[src/rtl/usb_link_ctrl.sv]
// USB device link-layer controller: line sync/decode, device state tracking, bus-reset detect, TX FIFO.
// Define USB_LINK_STATS_EN to enable the saturating drop_cnt statistic; otherwise drop_cnt reads 0.
module usb_link_ctrl #(
  parameter int DATA_W       = 8,
  parameter int FIFO_DEPTH   = 16,
  parameter int NUM_EP       = 4,
  parameter int RESET_CYCLES = 120,
  localparam int EP_W        = (NUM_EP > 1) ? $clog2(NUM_EP) : 1,
  localparam int LVL_W       = $clog2(FIFO_DEPTH) + 1
) (
  input  logic              clk,
  input  logic              rst,
  input  logic              vbus,
  input  logic              d_p,
  input  logic              d_n,
  input  logic              cfg_done,
  input  logic [NUM_EP-1:0] ep_en,
  input  logic              in_valid,
  output logic              in_ready,
  input  logic [DATA_W-1:0] in_data,
  input  logic [EP_W-1:0]   in_ep,
  output logic              out_valid,
  input  logic              out_ready,
  output logic [DATA_W-1:0] out_data,
  output logic [EP_W-1:0]   out_ep,
  output logic [2:0]        dev_state,
  output logic [1:0]        line_state,
  output logic              bus_reset,
  output logic [LVL_W-1:0]  fifo_level,
  output logic [15:0]       drop_cnt
);

  // state         | meaning
  // ST_DETACHED   | no VBUS seen
  // ST_POWERED    | VBUS present, awaiting first bus reset
  // ST_DEFAULT    | bus reset seen, awaiting SET_CONFIGURATION
  // ST_CONFIGURED | configured, TX FIFO active
  // ST_ERROR      | SE1 seen; left only by bus reset or VBUS loss
  typedef enum logic [2:0] {
    ST_DETACHED   = 3'd0,
    ST_POWERED    = 3'd1,
    ST_DEFAULT    = 3'd2,
    ST_CONFIGURED = 3'd3,
    ST_ERROR      = 3'd4
  } state_t;

  localparam int PTR_W = $clog2(FIFO_DEPTH);
  localparam int CNT_W = $clog2(RESET_CYCLES + 1);

  state_t state, state_nxt;
  logic vbus_s1, vbus_s2, dp_s1, dp_s2, dn_s1, dn_s2;
  logic se0, se1, se1_prev;
  logic [CNT_W-1:0] se0_cnt;
  logic cfg, flush, ep_ok, push, pop, full, empty;
  logic [PTR_W-1:0] wr_ptr, rd_ptr;
  logic [DATA_W-1:0] mem_data [FIFO_DEPTH];
  logic [EP_W-1:0]   mem_ep   [FIFO_DEPTH];

  always_ff @(posedge clk) begin
    if (!rst) begin
      {vbus_s1, vbus_s2, dp_s1, dp_s2, dn_s1, dn_s2} <= '0;
    end else begin
      vbus_s1 <= vbus;
      vbus_s2 <= vbus_s1;
      dp_s1   <= d_p;
      dp_s2   <= dp_s1;
      dn_s1   <= d_n;
      dn_s2   <= dn_s1;
    end
  end

  assign line_state = {dn_s2, dp_s2};
  assign se0 = (line_state == 2'd0);
  assign se1 = (line_state == 2'd3);

  // bus_reset is registered so it coincides with the counter reaching RESET_CYCLES
  always_ff @(posedge clk) begin
    if (!rst) begin
      se0_cnt   <= '0;
      bus_reset <= 1'b0;
      se1_prev  <= 1'b0;
    end else begin
      bus_reset <= se0 && (se0_cnt == CNT_W'(RESET_CYCLES - 1));
      se1_prev  <= se1;
      if (!se0)
        se0_cnt <= '0;
      else if (se0_cnt != CNT_W'(RESET_CYCLES))
        se0_cnt <= se0_cnt + 1'b1;
    end
  end

  always_ff @(posedge clk) begin
    if (!rst) state <= ST_DETACHED;
    else      state <= state_nxt;
  end

  always_comb begin
    state_nxt = state;
    if (!vbus_s2)
      state_nxt = ST_DETACHED;
    else if (bus_reset && (state != ST_DETACHED))
      state_nxt = ST_DEFAULT;
    else if (se1 && se1_prev && ((state == ST_DEFAULT) || (state == ST_CONFIGURED)))
      state_nxt = ST_ERROR;
    else if (state == ST_DETACHED)
      state_nxt = ST_POWERED;
    else if ((state == ST_DEFAULT) && cfg_done)
      state_nxt = ST_CONFIGURED;

    cfg   = (state == ST_CONFIGURED);
    flush = cfg && (state_nxt != ST_CONFIGURED);
  end

  assign dev_state = state;

  // out-of-range endpoint numbers never match, so they count as disabled
  always_comb begin
    ep_ok = 1'b0;
    for (int i = 0; i < NUM_EP; i++)
      if (in_ep == EP_W'(i)) ep_ok = ep_en[i];
  end

  assign full      = (fifo_level == LVL_W'(FIFO_DEPTH));
  assign empty     = (fifo_level == '0);
  assign in_ready  = cfg && !full;
  assign out_valid = cfg && !empty;
  assign push      = in_valid && in_ready && ep_ok;
  assign pop       = out_valid && out_ready;
  assign out_data  = out_valid ? mem_data[rd_ptr] : '0;
  assign out_ep    = out_valid ? mem_ep[rd_ptr] : '0;

  always_ff @(posedge clk) begin
    if (push) begin
      mem_data[wr_ptr] <= in_data;
      mem_ep[wr_ptr]   <= in_ep;
    end
  end

  always_ff @(posedge clk) begin
    if (!rst || flush) begin
      wr_ptr     <= '0;
      rd_ptr     <= '0;
      fifo_level <= '0;
    end else begin
      if (push) wr_ptr <= wr_ptr + 1'b1;
      if (pop)  rd_ptr <= rd_ptr + 1'b1;
      case ({push, pop})
        2'b10:   fifo_level <= fifo_level + 1'b1;
        2'b01:   fifo_level <= fifo_level - 1'b1;
        default: fifo_level <= fifo_level;
      endcase
    end
  end

`ifdef USB_LINK_STATS_EN
  logic drop;
  logic [15:0] drop_q;

  assign drop = in_valid && in_ready && !ep_ok;

  always_ff @(posedge clk) begin
    if (!rst || bus_reset)
      drop_q <= '0;
    else if (drop && (drop_q != 16'hFFFF))
      drop_q <= drop_q + 1'b1;
  end

  assign drop_cnt = drop_q;
`else
  assign drop_cnt = 16'h0000;
`endif

endmodule
[config.mk]
export PLATFORM = ihp-sg13g2
export DESIGN_NAME = usb_link_ctrl
export DESIGN_NICKNAME = d
export VERILOG_FILES = /design/src/rtl/usb_link_ctrl.sv
export SDC_FILE = /design/constraint.sdc
export NUM_CORES = 1
export LEC_CHECK = 0
export BUFFER_PORTS_ARGS = -buffer_cell sg13g2_buf_4
export CAP_MARGIN = 0
export CORE_MARGIN = 20
export CORE_UTILIZATION = 33
export DETAILED_ROUTE_END_ITERATION = 6
export PLACE_DENSITY_LB_ADDON = 0.08
export SYNTH_ARGS = -nofsm -noshare
export SYNTH_HDL_FRONTEND = slang
export SYNTH_SLANG_ARGS = --single-unit
[constraint.sdc]
create_clock -name clk -period 2.9 [get_ports clk]
set_input_delay 0.145 -clock clk [delete_from_list [all_inputs] [get_ports clk]]
set_output_delay 0.145 -clock clk [all_outputs]
set_load 0.03 [all_outputs]
==> run_results.csv, run 1 <==
group,metric,value,unit
outcome,status,"finished, violations left",
outcome,failed_checks,"max-fanout violations",
timing,relSlewSlack,75.1,%
timing,setup_viol,0,
placed_design,portBuffers,44,
global_routing,grt_first_pass_wirelength,47500,um
final_layout,diodes,0,
min_path,hp-start,"in_data[7]",
placed_design,place_hpwl,23700,um
worst_setup_path,r2r_cells,7,
synth,ys_ff_latch,195,
timing,worstMarginPinSlew,0.624,ns
final_layout,area_delta_synth_final,21.1,%
worst_setup_path,rr_endpoint,"mem_data[8][4]",
worst_setup_path,path_class,"reg -> out",
worst_setup_path,path_cells,"buf_1 -> buf_2 -> mux4_1 -> mux4_1 -> nor2b_1 -> buf_4",
synth,syn_area_per_cell,26.3,um2
timing,hold_viol_final,0,
placed_design,pre_cts_slack,0.747,ns
placed_design,place_area,18600,um2
timing,rsz0062_at_grt,"false",
worst_setup_path,r2r_slack,0.81,ns
worst_setup_path,crit_family,"buffers and inverters",
timing,fin_setup_tns,0,ns
global_routing,grt_max_degree,17,
synth,syn_inst,639,
worst_setup_path,setup.worst_path.start_class,"flip-flop",
global_routing,grt_overflow_total,0,
floorplanning,initial_core_util,34.0,%
drt,wl,31800,um
synth,synth-compound-area-share,1.18,%
placed_design,place.gp.congestion,0.499,
clock_tree,cts_buffer_depth,3,
power_and_ir_drop,p_leak,1930,nW
synth,synthMuxAreaShare,29.6,%
worst_setup_path,cp.arrival,1.97,ns
final_layout,stdcell_area,20300,um2
clock_tree,clk-insertion-delay-late,0.37,ns
floorplanning,ios,61,
floorplanning,die_h,266,um
worst_setup_path,critPathRequiredTime,2.76,ns
final_layout,drive_gt1_share,12.0,%
clock_tree,cts.htree.levels,5,
worst_setup_path,cp-end-kind,"output pin",
timing,final.setup.worst_slack,0.784,ns
min_path,hold_class,"in -> reg",
floorplanning,die_w,266,um
final_layout,fin_cells,939,
timing,fin_crit,2.12,ns
clock_tree,cts.sinks,195,
global_routing,grtUsageTotal,6.08,%
worst_setup_path,critPathMostFrequentCell,"mux4_1",
worst_setup_path,worstPathBufferInverterCount,3,
power_and_ir_drop,ir_worst_vdd,0.00527,V
timing,hold_ws,0.153,ns
drt,viasPerCell,5.63,
worst_setup_path,reg2reg_from,"dev_state[2]",
drt,drt-pass1-iter-count,4,
min_path,min_to,"mem_data[11][7]",
placed_design,dp_cells,875,
floorplanning,dieArea,70600,um2
clock_tree,post-cts-setup-buffers,0,
clock_tree,path_clk_slew,0.03,ns
drt,post-route-drc-count,0,
worst_setup_path,critPathMaxFanout,8,
synth,syn_area,16800,um2
synth,synth_comb_area_leader,"multiplexers",
synth,synth_xor_xnor_area_share,1.12,%
drt,drt_iter0_drc,158,
clock_tree,cts_tree,"built",
worst_setup_path,critPathSlowestCell,"dfrbpq_1",
floorplanning,fp.coreArea,49400,um2
timing,drv_fanout,1,
synth,synth-simple-area-share,6.19,%
drt,dr_total_vias,5287,
floorplanning,rows,58,
drt,antenna_left,0,
clock_tree,cts_hold_buf,12,
clock_tree,cts-buffers-inserted,49,
worst_setup_path,max_stage_delay,0.34,ns
global_routing,antenna_found_initial,0,
floorplanning,well_tap_count,0,
job,drv_cap,0,
min_path,min_path_cells,3,
clock_tree,cts_resized,0,
drt,wl_per_cell,33.9,um
synth,yosys_warnings,1,
power_and_ir_drop,p_per_area,306,nW/um2
synth,seq_area_frac_synth,56.9,%
timing,fin_skew,0.00514,ns
final_layout,nets,960,
clock_tree,root_buffer,"buf_8",
timing,fin_crit_sh,73.0,%
synth,ys.flop_type,"dfrbpq_1",
global_routing,grt_pass1_vias,6071,
synth,ys_types,36,
timing,slew_viol_final,0,
timing,fmax,0.472,GHz
## cells by family (layout without fill, tap and decap cells)
logic type,after synthesis,in the layout
AO/OA/AOI/OAI,20,20
other,2,211
flip-flops,195,195
buffers and inverters,88,179
XOR/XNOR,13,13
multiplexers,219,219
AND/OR/NAND/NOR,102,102
## layer usage
| layer | global-route usage [%] | routed length [um] |
|---|---|---|
| Metal5 | 0 | 0 |
| Metal4 | 0.0984 | 164 |
| Metal3 | 10.1 | 14600 |
| Metal2 | 14.5 | 17000 |
## Yosys cell counts (all sizes together), types with 3 or more instances
master	instances	area (um2)
a21oi	13	123
and2	10	90.7
buf	77	773
dfrbpq	195	9550
inv	11	59.9
mux2	169	3070
mux4	50	1910
nand2	11	79.8
nand2b	6	70.8
nand3	7	63.5
nand3b	5	63.5
nand4	4	43.5
nor2	22	163
nor2b	13	118
nor3	7	92.5
nor4	7	131
o21ai	3	27.2
or2	3	27.2
or4	4	58.1
xnor2	5	72.6
xor2	8	116
## cell type report
cell class,instances,area [um2]
fill,2909,29000
sequential,195,9550
multi-input combinational,354,6400
tie,211,1530
clock buffer,49,1500
timing repair buffer,116,1280
inverter,11,59.9
clock inverter,3,16.3
## report_power, final
part           internal (W)  switching, W
Combinational     0.0000361     0.0000808
Clock               0.00164      0.000822
Sequential          0.00365    0.00000338
## tightest hold or removal path, delay by kind of cell
| family | cells | cell delay [ns] |
|---|---|---|
| buffers and inverters | 2 | 0.21 |
| multiplexers | 1 | 0.14 |
## cells in the final DEF (no fill, tap or decap), types with 6 or more instances in the layout
cell type / count
xor2_1: 8
mux2_1: 169
nand2_1: 11
tielo: 16
and2_1: 10
dlygate4sd3_1: 12
mux4_1: 50
nand3_1: 7
tiehi: 195
buf_2: 6
inv_1: 14
a21oi_1: 12
nor2_1: 21
buf_1: 54
buf_16: 16
dfrbpq_1: 195
nor2b_1: 13
buf_8: 33
buf_4: 44
## worst max path at each step
stage          slack (ns)        endpoint  depth (start not counted)         start
3_3_place_gp         0.77  mem_data[8][6]                          7  dev_state[1]
6_report             0.78     out_data[1]                          6     flip-flop
5_1_grt              0.59  mem_data[8][4]                          7  dev_state[1]
3_5_place_dp         0.75  mem_data[8][1]                          7  dev_state[0]
2_1_floorplan        1.45  mem_data[4][0]                          8  dev_state[1]
4_1_cts              0.72     out_data[4]                          5     flip-flop
## stage by stage
step,total power [W],utilization [%]
finish,0.00623,41.2
global route,0.00639,41.2
CTS,0.00627,41.2
detailed placement,0.00379,37.7
global placement,0.00379,37.7
floorplan,0.00376,-
## sequential cells by signal, indices dropped and copies added, names as in the netlist, named ones only
register	cells
dp_s2	1
vbus_s2	1
se1_prev	1
vbus_s1	1
dp_s1	1
se0_cnt	7
wr_ptr	4
mem_data	128
dn_s1	1
mem_ep	32
dn_s2	1
dev_state	3
rd_ptr	4
fifo_level	5
bus_reset	1
(Power assumes the default switching activity.)
==> inputs of run 2 (changes only) <==
Settings changed: ABC_AREA set to 1.
Clock period 2.9 ns to 1.8 ns, I/O delays scaled along.
==> run 2 against run 1 <==
Against the previous run:
- the flow still finishes with violations (max-fanout violations)
- routed wire length grew 9.2%
- sequential power grew 62%
- first-iteration DRC count grew 46%
- utilization grew 1.7 points
- design area grew 7.2%
- combinational power grew 77%
- largest power group unchanged
- highest routed layer is now Metal5
==> run_results.csv, run 2 <==
group,metric,value,unit
worst_setup_path,critPathRequiredTime,1.71,ns
power_and_ir_drop,pwr-share-clk,39.6,%
final_layout,drive_gt1_share,12.4,%
synth,syn_area,17200,um2
drt,wl,34700,um
timing,fmax,0.592,GHz
synth,syn_area_per_cell,15.3,um2
outcome,status,"finished, violations left",
worst_setup_path,path_class,"reg -> out",
floorplanning,ios,61,
placed_design,pre_cts_slack,0.147,ns
final_layout,layout_commonest_cell,"o21ai_1",
worst_setup_path,setup.worst_path.start_class,"flip-flop",
timing,hold_ws,0.0393,ns
floorplanning,dieArea,72100,um2
worst_setup_path,r2r_slack,0.20,ns
worst_setup_path,critPathSlowestCell,"dfrbpq_2",
floorplanning,well_tap_count,0,
final_layout,nets,1517,
timing,final.setup.worst_slack,0.111,ns
floorplanning,die_h,269,um
power_and_ir_drop,ir_worst_vdd,0.00986,V
power_and_ir_drop,combPwrFrac,2.0,%
timing,slew_viol_final,0,
outcome,failed_checks,"max-fanout violations",
timing,rsz0062_at_grt,"true",
placed_design,place.gp.congestion,0.499,
job,drv_cap,0,
synth,synth_common_cells,"240 x o21ai_1, 195 x dfrbpq_1, 186 x nand2_1",
min_path,hold_class,"in -> reg",
synth,yosys_warnings,1,
global_routing,grtUsageTotal,6.44,%
final_layout,fin_cells,1496,
power_and_ir_drop,p_sw_share,15.0,%
drt,viasPerCell,5.27,
final_layout,final_cell_mix,"240 x o21ai_1, 195 x tiehi, 193 x dfrbpq_1, 185 x nand2_1, 127 x inv_1",
worst_setup_path,reg2reg_from,"dev_state[1]",
timing,hold_viol_final,0,
timing,setup_viol,0,
synth,seq_area_frac_synth,55.4,%
drt,antenna_left,0,
global_routing,grt_max_degree,17,
global_routing,grt_pass1_vias,8201,
synth,synth_area_leaders,"dfrbpq_1 55%, o21ai_1 13%, nand2_1 7.8%, a21oi_1 4.9%, nand3_1 4.3%",
clock_tree,cts_buffer_depth,3,
floorplanning,die_w,269,um
synth,ys_ff_latch,195,
clock_tree,clk-insertion-delay-late,0.37,ns
final_layout,top_register,"mem_data",
final_layout,area_delta_synth_final,26.5,%
placed_design,place_hpwl,26800,um
clock_tree,cts.htree.levels,5,
worst_setup_path,r2r_cells,10,
final_layout,largest_reg_flops,128,
timing,drv_fanout,1,
timing,fin_crit_sh,93.9,%
clock_tree,cts_tree,"built",
final_layout,diodes,0,
worst_setup_path,max_stage_delay,0.27,ns
power_and_ir_drop,p_per_area,464,nW/um2
floorplanning,initial_core_util,33.9,%
global_routing,grt_first_pass_wirelength,54100,um
power_and_ir_drop,switchingPower,0.00152,W
min_path,hp-start,"out_ready",
global_routing,grt_overflow_total,0,
drt,drt-pass1-iter-count,4,
drt,wl_per_cell,23.2,um
worst_setup_path,worstPathBufferInverterCount,5,
power_and_ir_drop,seq_power_share,58.4,%
worst_setup_path,critPathMaxFanout,8,
drt,drt_iter0_drc,231,
power_and_ir_drop,power.internal,0.00860,W
synth,yosysTopAreaCell,"dfrbpq_1",
drt,post-route-drc-count,0,
power_and_ir_drop,total_power,0.0101,W
floorplanning,fp.coreArea,50800,um2
worst_setup_path,cp.arrival,1.60,ns
timing,fin_skew,0.00460,ns
placed_design,portBuffers,44,
drt,dr_total_vias,7890,
synth,ys.flop_type,"dfrbpq_1",
timing,relSlewSlack,88.6,%
worst_setup_path,path_cells,"buf_8 -> buf_16 -> buf_1 -> buf_1 -> a21oi_2 -> o21ai_1 -> nand3_1 -> nand3_1 -> and3_1 -> buf_8",
worst_setup_path,rr_endpoint,"mem_data[6][5]",
worst_setup_path,cp-end-kind,"output pin",
worst_setup_path,crit_family,"buffers and inverters",
clock_tree,root_buffer,"buf_8",
clock_tree,cts.sinks,195,
synth,yosys.cell_count.top_type,"o21ai_1",
timing,worstMarginPinSlew,0.285,ns
power_and_ir_drop,p_leak,1920,nW
synth,yosys.area.top_type_share,55.4,%
timing,fin_crit,1.69,ns
final_layout,top_regs,"mem_data: 128 flops, mem_ep: 32 flops, se0_cnt: 7 flops",
placed_design,dp_cells,1421,
clock_tree,path_clk_slew,0.03,ns
synth,ys_types,27,
clock_tree,cts-buffers-inserted,49,
synth,syn_inst,1128,
global_routing,antenna_found_initial,0,
floorplanning,rows,59,
min_path,min_path_cells,4,
==> run 2: cell count changes in the layout (fill, tap and decap cells not counted), moves of 14 or more <==
cell	change
a21oi_1	+77
nand2_1	+174
o21ai_1	+237
mux2_1	-169
buf_1	+46
inv_1	+113
nor2_1	+14
nand3_1	+75
mux4_1	-50
buf_4	+18
==> run 2: final cells by class <==
| class | count | area (um2) |
|---|---|---|
| Clock buffer | 49 | 1500 |
| Clock inverter | 3 | 16.3 |
| Fill cell | 3174 | 29000 |
| Inverter | 129 | 722 |
| Multi-Input combinational cell | 705 | 6170 |
| Sequential cell | 195 | 9560 |
| Tie cell | 211 | 1530 |
| Timing Repair Buffer | 204 | 2300 |
==> run 2: timing repair <==
action                     4_1_cts  5_1_grt
hold endpoints to repair        22        0
setup endpoints to repair       10       31
pin swaps                        0       13
hold buffers                    12        0
setup buffers                    0       11
gates resized for setup          8       39
==> run 2: layer usage <==
layer   track usage (%)  up-vias  routed length (um)
Metal1                -     4363                   -
Metal2             15.6     3454               18900
Metal3             10.7       67               15600
Metal4                0        6                 272
Metal5                0        -                   8
==> run 2: through the flow <==
stage | setup TNS (ns) | utilization (%) | area [um2]
floorplan | 0 | - | 18800
global placement | 0 | 38.8 | 19700
detailed placement | 0 | 38.8 | 19700
CTS | 0 | 42.2 | 21500
global route | -0.0440 | 42.9 | 21800
finish | 0 | 42.9 | 21800
==> run 2: power by group through the flow <==
stage / clock network, W / registers [W] / logic [W]
CTS: 0.00408 / 0.00590 / 0.000205
global route: 0.00427 / 0.00590 / 0.000236
detailed placement: 0 / 0.00596 / 0.000189
floorplan: 0 / 0.00596 / 0.000127
global placement: 0 / 0.00596 / 0.000189
finish: 0.00401 / 0.00591 / 0.000207
==> run 2: how the worst max path moves through the flow <==
stage | from | to | slack (ns) | cells past startpoint
finish | flip-flop | out_ep[0] | 0.11 | 10
global route | flip-flop | out_data[7] | -0.02 | 9
CTS | flip-flop | out_data[6] | 0.004 | 9
detailed placement | dev_state[1] | mem_data[5][2] | 0.15 | 9
global placement | dev_state[1] | mem_data[1][5] | 0.20 | 9
floorplan | dev_state[1] | mem_data[15][0] | 0.42 | 11
==> run 2: cell families after synthesis <==
kind of cell	Yosys count	share of synthesized area, %
buffers and inverters	226	8.82
and+or+nand+nor	361	17.2
DFF	195	55.4
AOI/OAI and AO/OA	343	18.4
xor gates and xnor gates	1	0.0842
other	2	0.0842
==> run 2: worst min-delay path, delay by kind of cell <==
family / cells / cell delay [ns]
buf+inv: 1 / 0.06
simple gates: 3 / 0.22
==> inputs of run 3 (changes only) <==
--- a/config.mk
+++ b/config.mk
@@ -6,6 +6,5 @@
 export NUM_CORES = 1
 export LEC_CHECK = 0
-export ABC_AREA = 1
-export BUFFER_PORTS_ARGS = -buffer_cell sg13g2_buf_4
+export BUFFER_PORTS_ARGS = -buffer_cell sg13g2_buf_2
 export CAP_MARGIN = 0
 export CORE_MARGIN = 20
==> constraint.sdc (replaced) <==
create_clock -name clk -period 1.8 [get_ports clk]
set_input_delay 0.09 -clock clk [delete_from_list [all_inputs] [get_ports clk]]
set_output_delay 0.09 -clock clk [all_outputs]
set_load 0.05 [all_outputs]
==> run 3 against run 2 <==
Against the previous run:
- the run still ends with max-fanout violations unresolved
- worst setup slack gained 0.0093 ns
- maximum frequency grew 0.56%
- via count shrank 31%
- clock skew grew 0.0033 ns
- final cell count shrank 36%
- register-to-register slack lost 0.02 ns
- power shrank 0.75%
- clock power shrank 1%
- sequential cell count is the same
- critical endpoint is now out_data[7]
- largest cell class unchanged
==> run_results.csv, run 3 (synthesis gave the netlist of run 1 again) <==
group,metric,value,unit
floorplanning,well_tap_count,0,
final_layout,top_register,"mem_data",
floorplanning,dieArea,70600,um2
worst_setup_path,max_stage_delay,0.27,ns
clock_tree,cts.htree.levels,5,
timing,drv_fanout,1,
drt,wl,30800,um
drt,post-route-drc-count,0,
worst_setup_path,critPathRequiredTime,1.71,ns
power_and_ir_drop,p_per_area,491,nW/um2
job,drv_cap,0,
power_and_ir_drop,seq_power_share,58.6,%
global_routing,grt_overflow_total,0,
power_and_ir_drop,switchingPower,0.00147,W
placed_design,place_area,18600,um2
global_routing,grt_max_degree,17,
global_routing,antenna_found_initial,0,
floorplanning,ios,61,
final_layout,largest_reg_flops,128,
timing,fin_crit_sh,93.3,%
placed_design,portBuffers,44,
worst_setup_path,critPathMostFrequentCell,"mux4_1",
global_routing,grtUsageTotal,5.92,%
final_layout,nets,980,
worst_setup_path,path_class,"reg -> out",
worst_setup_path,setup.worst_path.start_class,"flip-flop",
drt,drt_iter0_drc,160,
timing,fin_setup_tns,0,ns
timing,setup_viol,0,
worst_setup_path,critPathSlowestCell,"mux4_1",
worst_setup_path,critPathMaxFanout,8,
worst_setup_path,crit_end,"out_data[7]",
worst_setup_path,reg2reg_from,"dev_state[1]",
timing,fin_skew,0.00787,ns
drt,dr_total_vias,5408,
floorplanning,rows,58,
worst_setup_path,crit_family,"multiplexers",
worst_setup_path,r2r_cells,7,
timing,fin_crit,1.68,ns
timing,rsz0062_at_grt,"false",
timing,worstMarginPinSlew,0.304,ns
power_and_ir_drop,power.internal,0.00857,W
final_layout,fin_util,41.4,%
final_layout,stdcell_area,20400,um2
floorplanning,die_h,266,um
timing,slew_viol_final,0,
worst_setup_path,cp_num_cells,6,
floorplanning,die_w,266,um
timing,relSlewSlack,87.9,%
floorplanning,initial_core_util,34.0,%
min_path,hold_class,"in -> reg",
timing,hold_ws,0.0948,ns
final_layout,area_delta_synth_final,21.7,%
clock_tree,cts-buffers-inserted,49,
worst_setup_path,path_cells,"buf_8 -> buf_4 -> mux4_1 -> mux4_1 -> nor2b_1 -> buf_2",
power_and_ir_drop,p_sw_share,14.7,%
clock_tree,clk-insertion-delay-late,0.37,ns
power_and_ir_drop,combPwrFrac,1.9,%
worst_setup_path,worstPathBufferInverterCount,3,
global_routing,grt_first_pass_wirelength,46600,um
outcome,failed_checks,"max-fanout violations",
drt,antenna_left,0,
clock_tree,root_buffer,"buf_8",
power_and_ir_drop,ir_worst_vdd,0.00399,V
drt,drt-pass1-iter-count,4,
global_routing,grt_pass1_vias,6255,
power_and_ir_drop,p_leak,1940,nW
clock_tree,path_clk_slew,0.03,ns
placed_design,place_hpwl,23200,um
power_and_ir_drop,total_power,0.0100,W
worst_setup_path,r2r_slack,0.18,ns
floorplanning,fp.coreArea,49400,um2
worst_setup_path,cp.arrival,1.59,ns
power_and_ir_drop,pwr-share-clk,39.5,%
timing,hold_viol_final,0,
drt,viasPerCell,5.64,
worst_setup_path,cp-end-kind,"output pin",
placed_design,place.gp.congestion,0.501,
final_layout,drive_gt1_share,13.8,%
clock_tree,cts.sinks,195,
final_layout,top_regs,"mem_data: 128 flops, mem_ep: 32 flops, se0_cnt: 7 flops",
outcome,status,"finished, violations left",
timing,fmax,0.595,GHz
final_layout,diodes,0,
worst_setup_path,rr_endpoint,"mem_data[4][6]",
final_layout,layout_commonest_cell,"tiehi",
clock_tree,cts_tree,"built",
drt,wl_per_cell,32.1,um
final_layout,final_cell_mix,"195 x tiehi, 194 x dfrbpq_1, 169 x mux2_1, 55 x buf_2, 55 x buf_1",
clock_tree,cts_buffer_depth,3,
[run 3: power groups by stage]
stage                     combinational (W)  sequential [W]  clock (W)
after floorplan                    0.000138         0.00594          0
after global placement             0.000163         0.00594          0
after detailed placement           0.000165         0.00594          0
after CTS                          0.000183         0.00588    0.00404
after global routing               0.000214         0.00588    0.00424
final                              0.000189         0.00588    0.00397
[run 3: worst reg2reg max path: stages, from the launching register on]
cell and delay [ns]:
dfrbpq_1 0.23, nand3b_1 0.17, a21oi_2 0.16, nand2b_2 0.12, buf_1 0.14, nor4_2 0.15, buf_1 0.29, mux2_1 0.23
[run 3: worst min path at each step]
| stage | from | end | slack (ns) | cells past startpoint |
|---|---|---|---|---|
| after floorplan | d_n | dn_s1 | 0.18 | 1 |
| after global placement | d_p | dp_s1 | 0.25 | 2 |
| after detailed placement | vbus | vbus_s1 | 0.25 | 2 |
| after CTS | in_data[5] | mem_data[8][5] | 0.07 | 3 |
| after global routing | in_data[5] | mem_data[4][5] | 0.08 | 3 |
| final | in_data[5] | mem_data[0][5] | 0.09 | 3 |
[run 3: metal layers]
metal / part of all wire, % / track usage (%) / routed length, um
Metal5: 0 / 0 / 0
Metal4: 0.19 / 0 / 57
Metal3: 47 / 10.2 / 14300
Metal2: 53 / 13.9 / 16400
[run 3: repair_timing]
item                                   CTS  global route
setup buffers                            2             0
endpoints found under the hold margin   30             0
hold buffers                            13             0
gates resized for setup                  3             8
setup endpoints to repair                5             6
[run 3: area by class of cell]
cell class	instances	area, um2
repair buffers	136	1380
clock inverters	3	16.3
tie cells	211	1530
inverters	11	59.9
multi-input cells	354	6400
fillers	2849	28900
clock buffers	49	1500
flip-flops and latches	195	9550
[run 3: through the flow]
stage               setup slack (ns)  cells
finish                         0.120    959
global route                0.000184    959
CTS                          0.00787    959
detailed placement             0.165    892
global placement               0.169    892
floorplan                      0.195    848
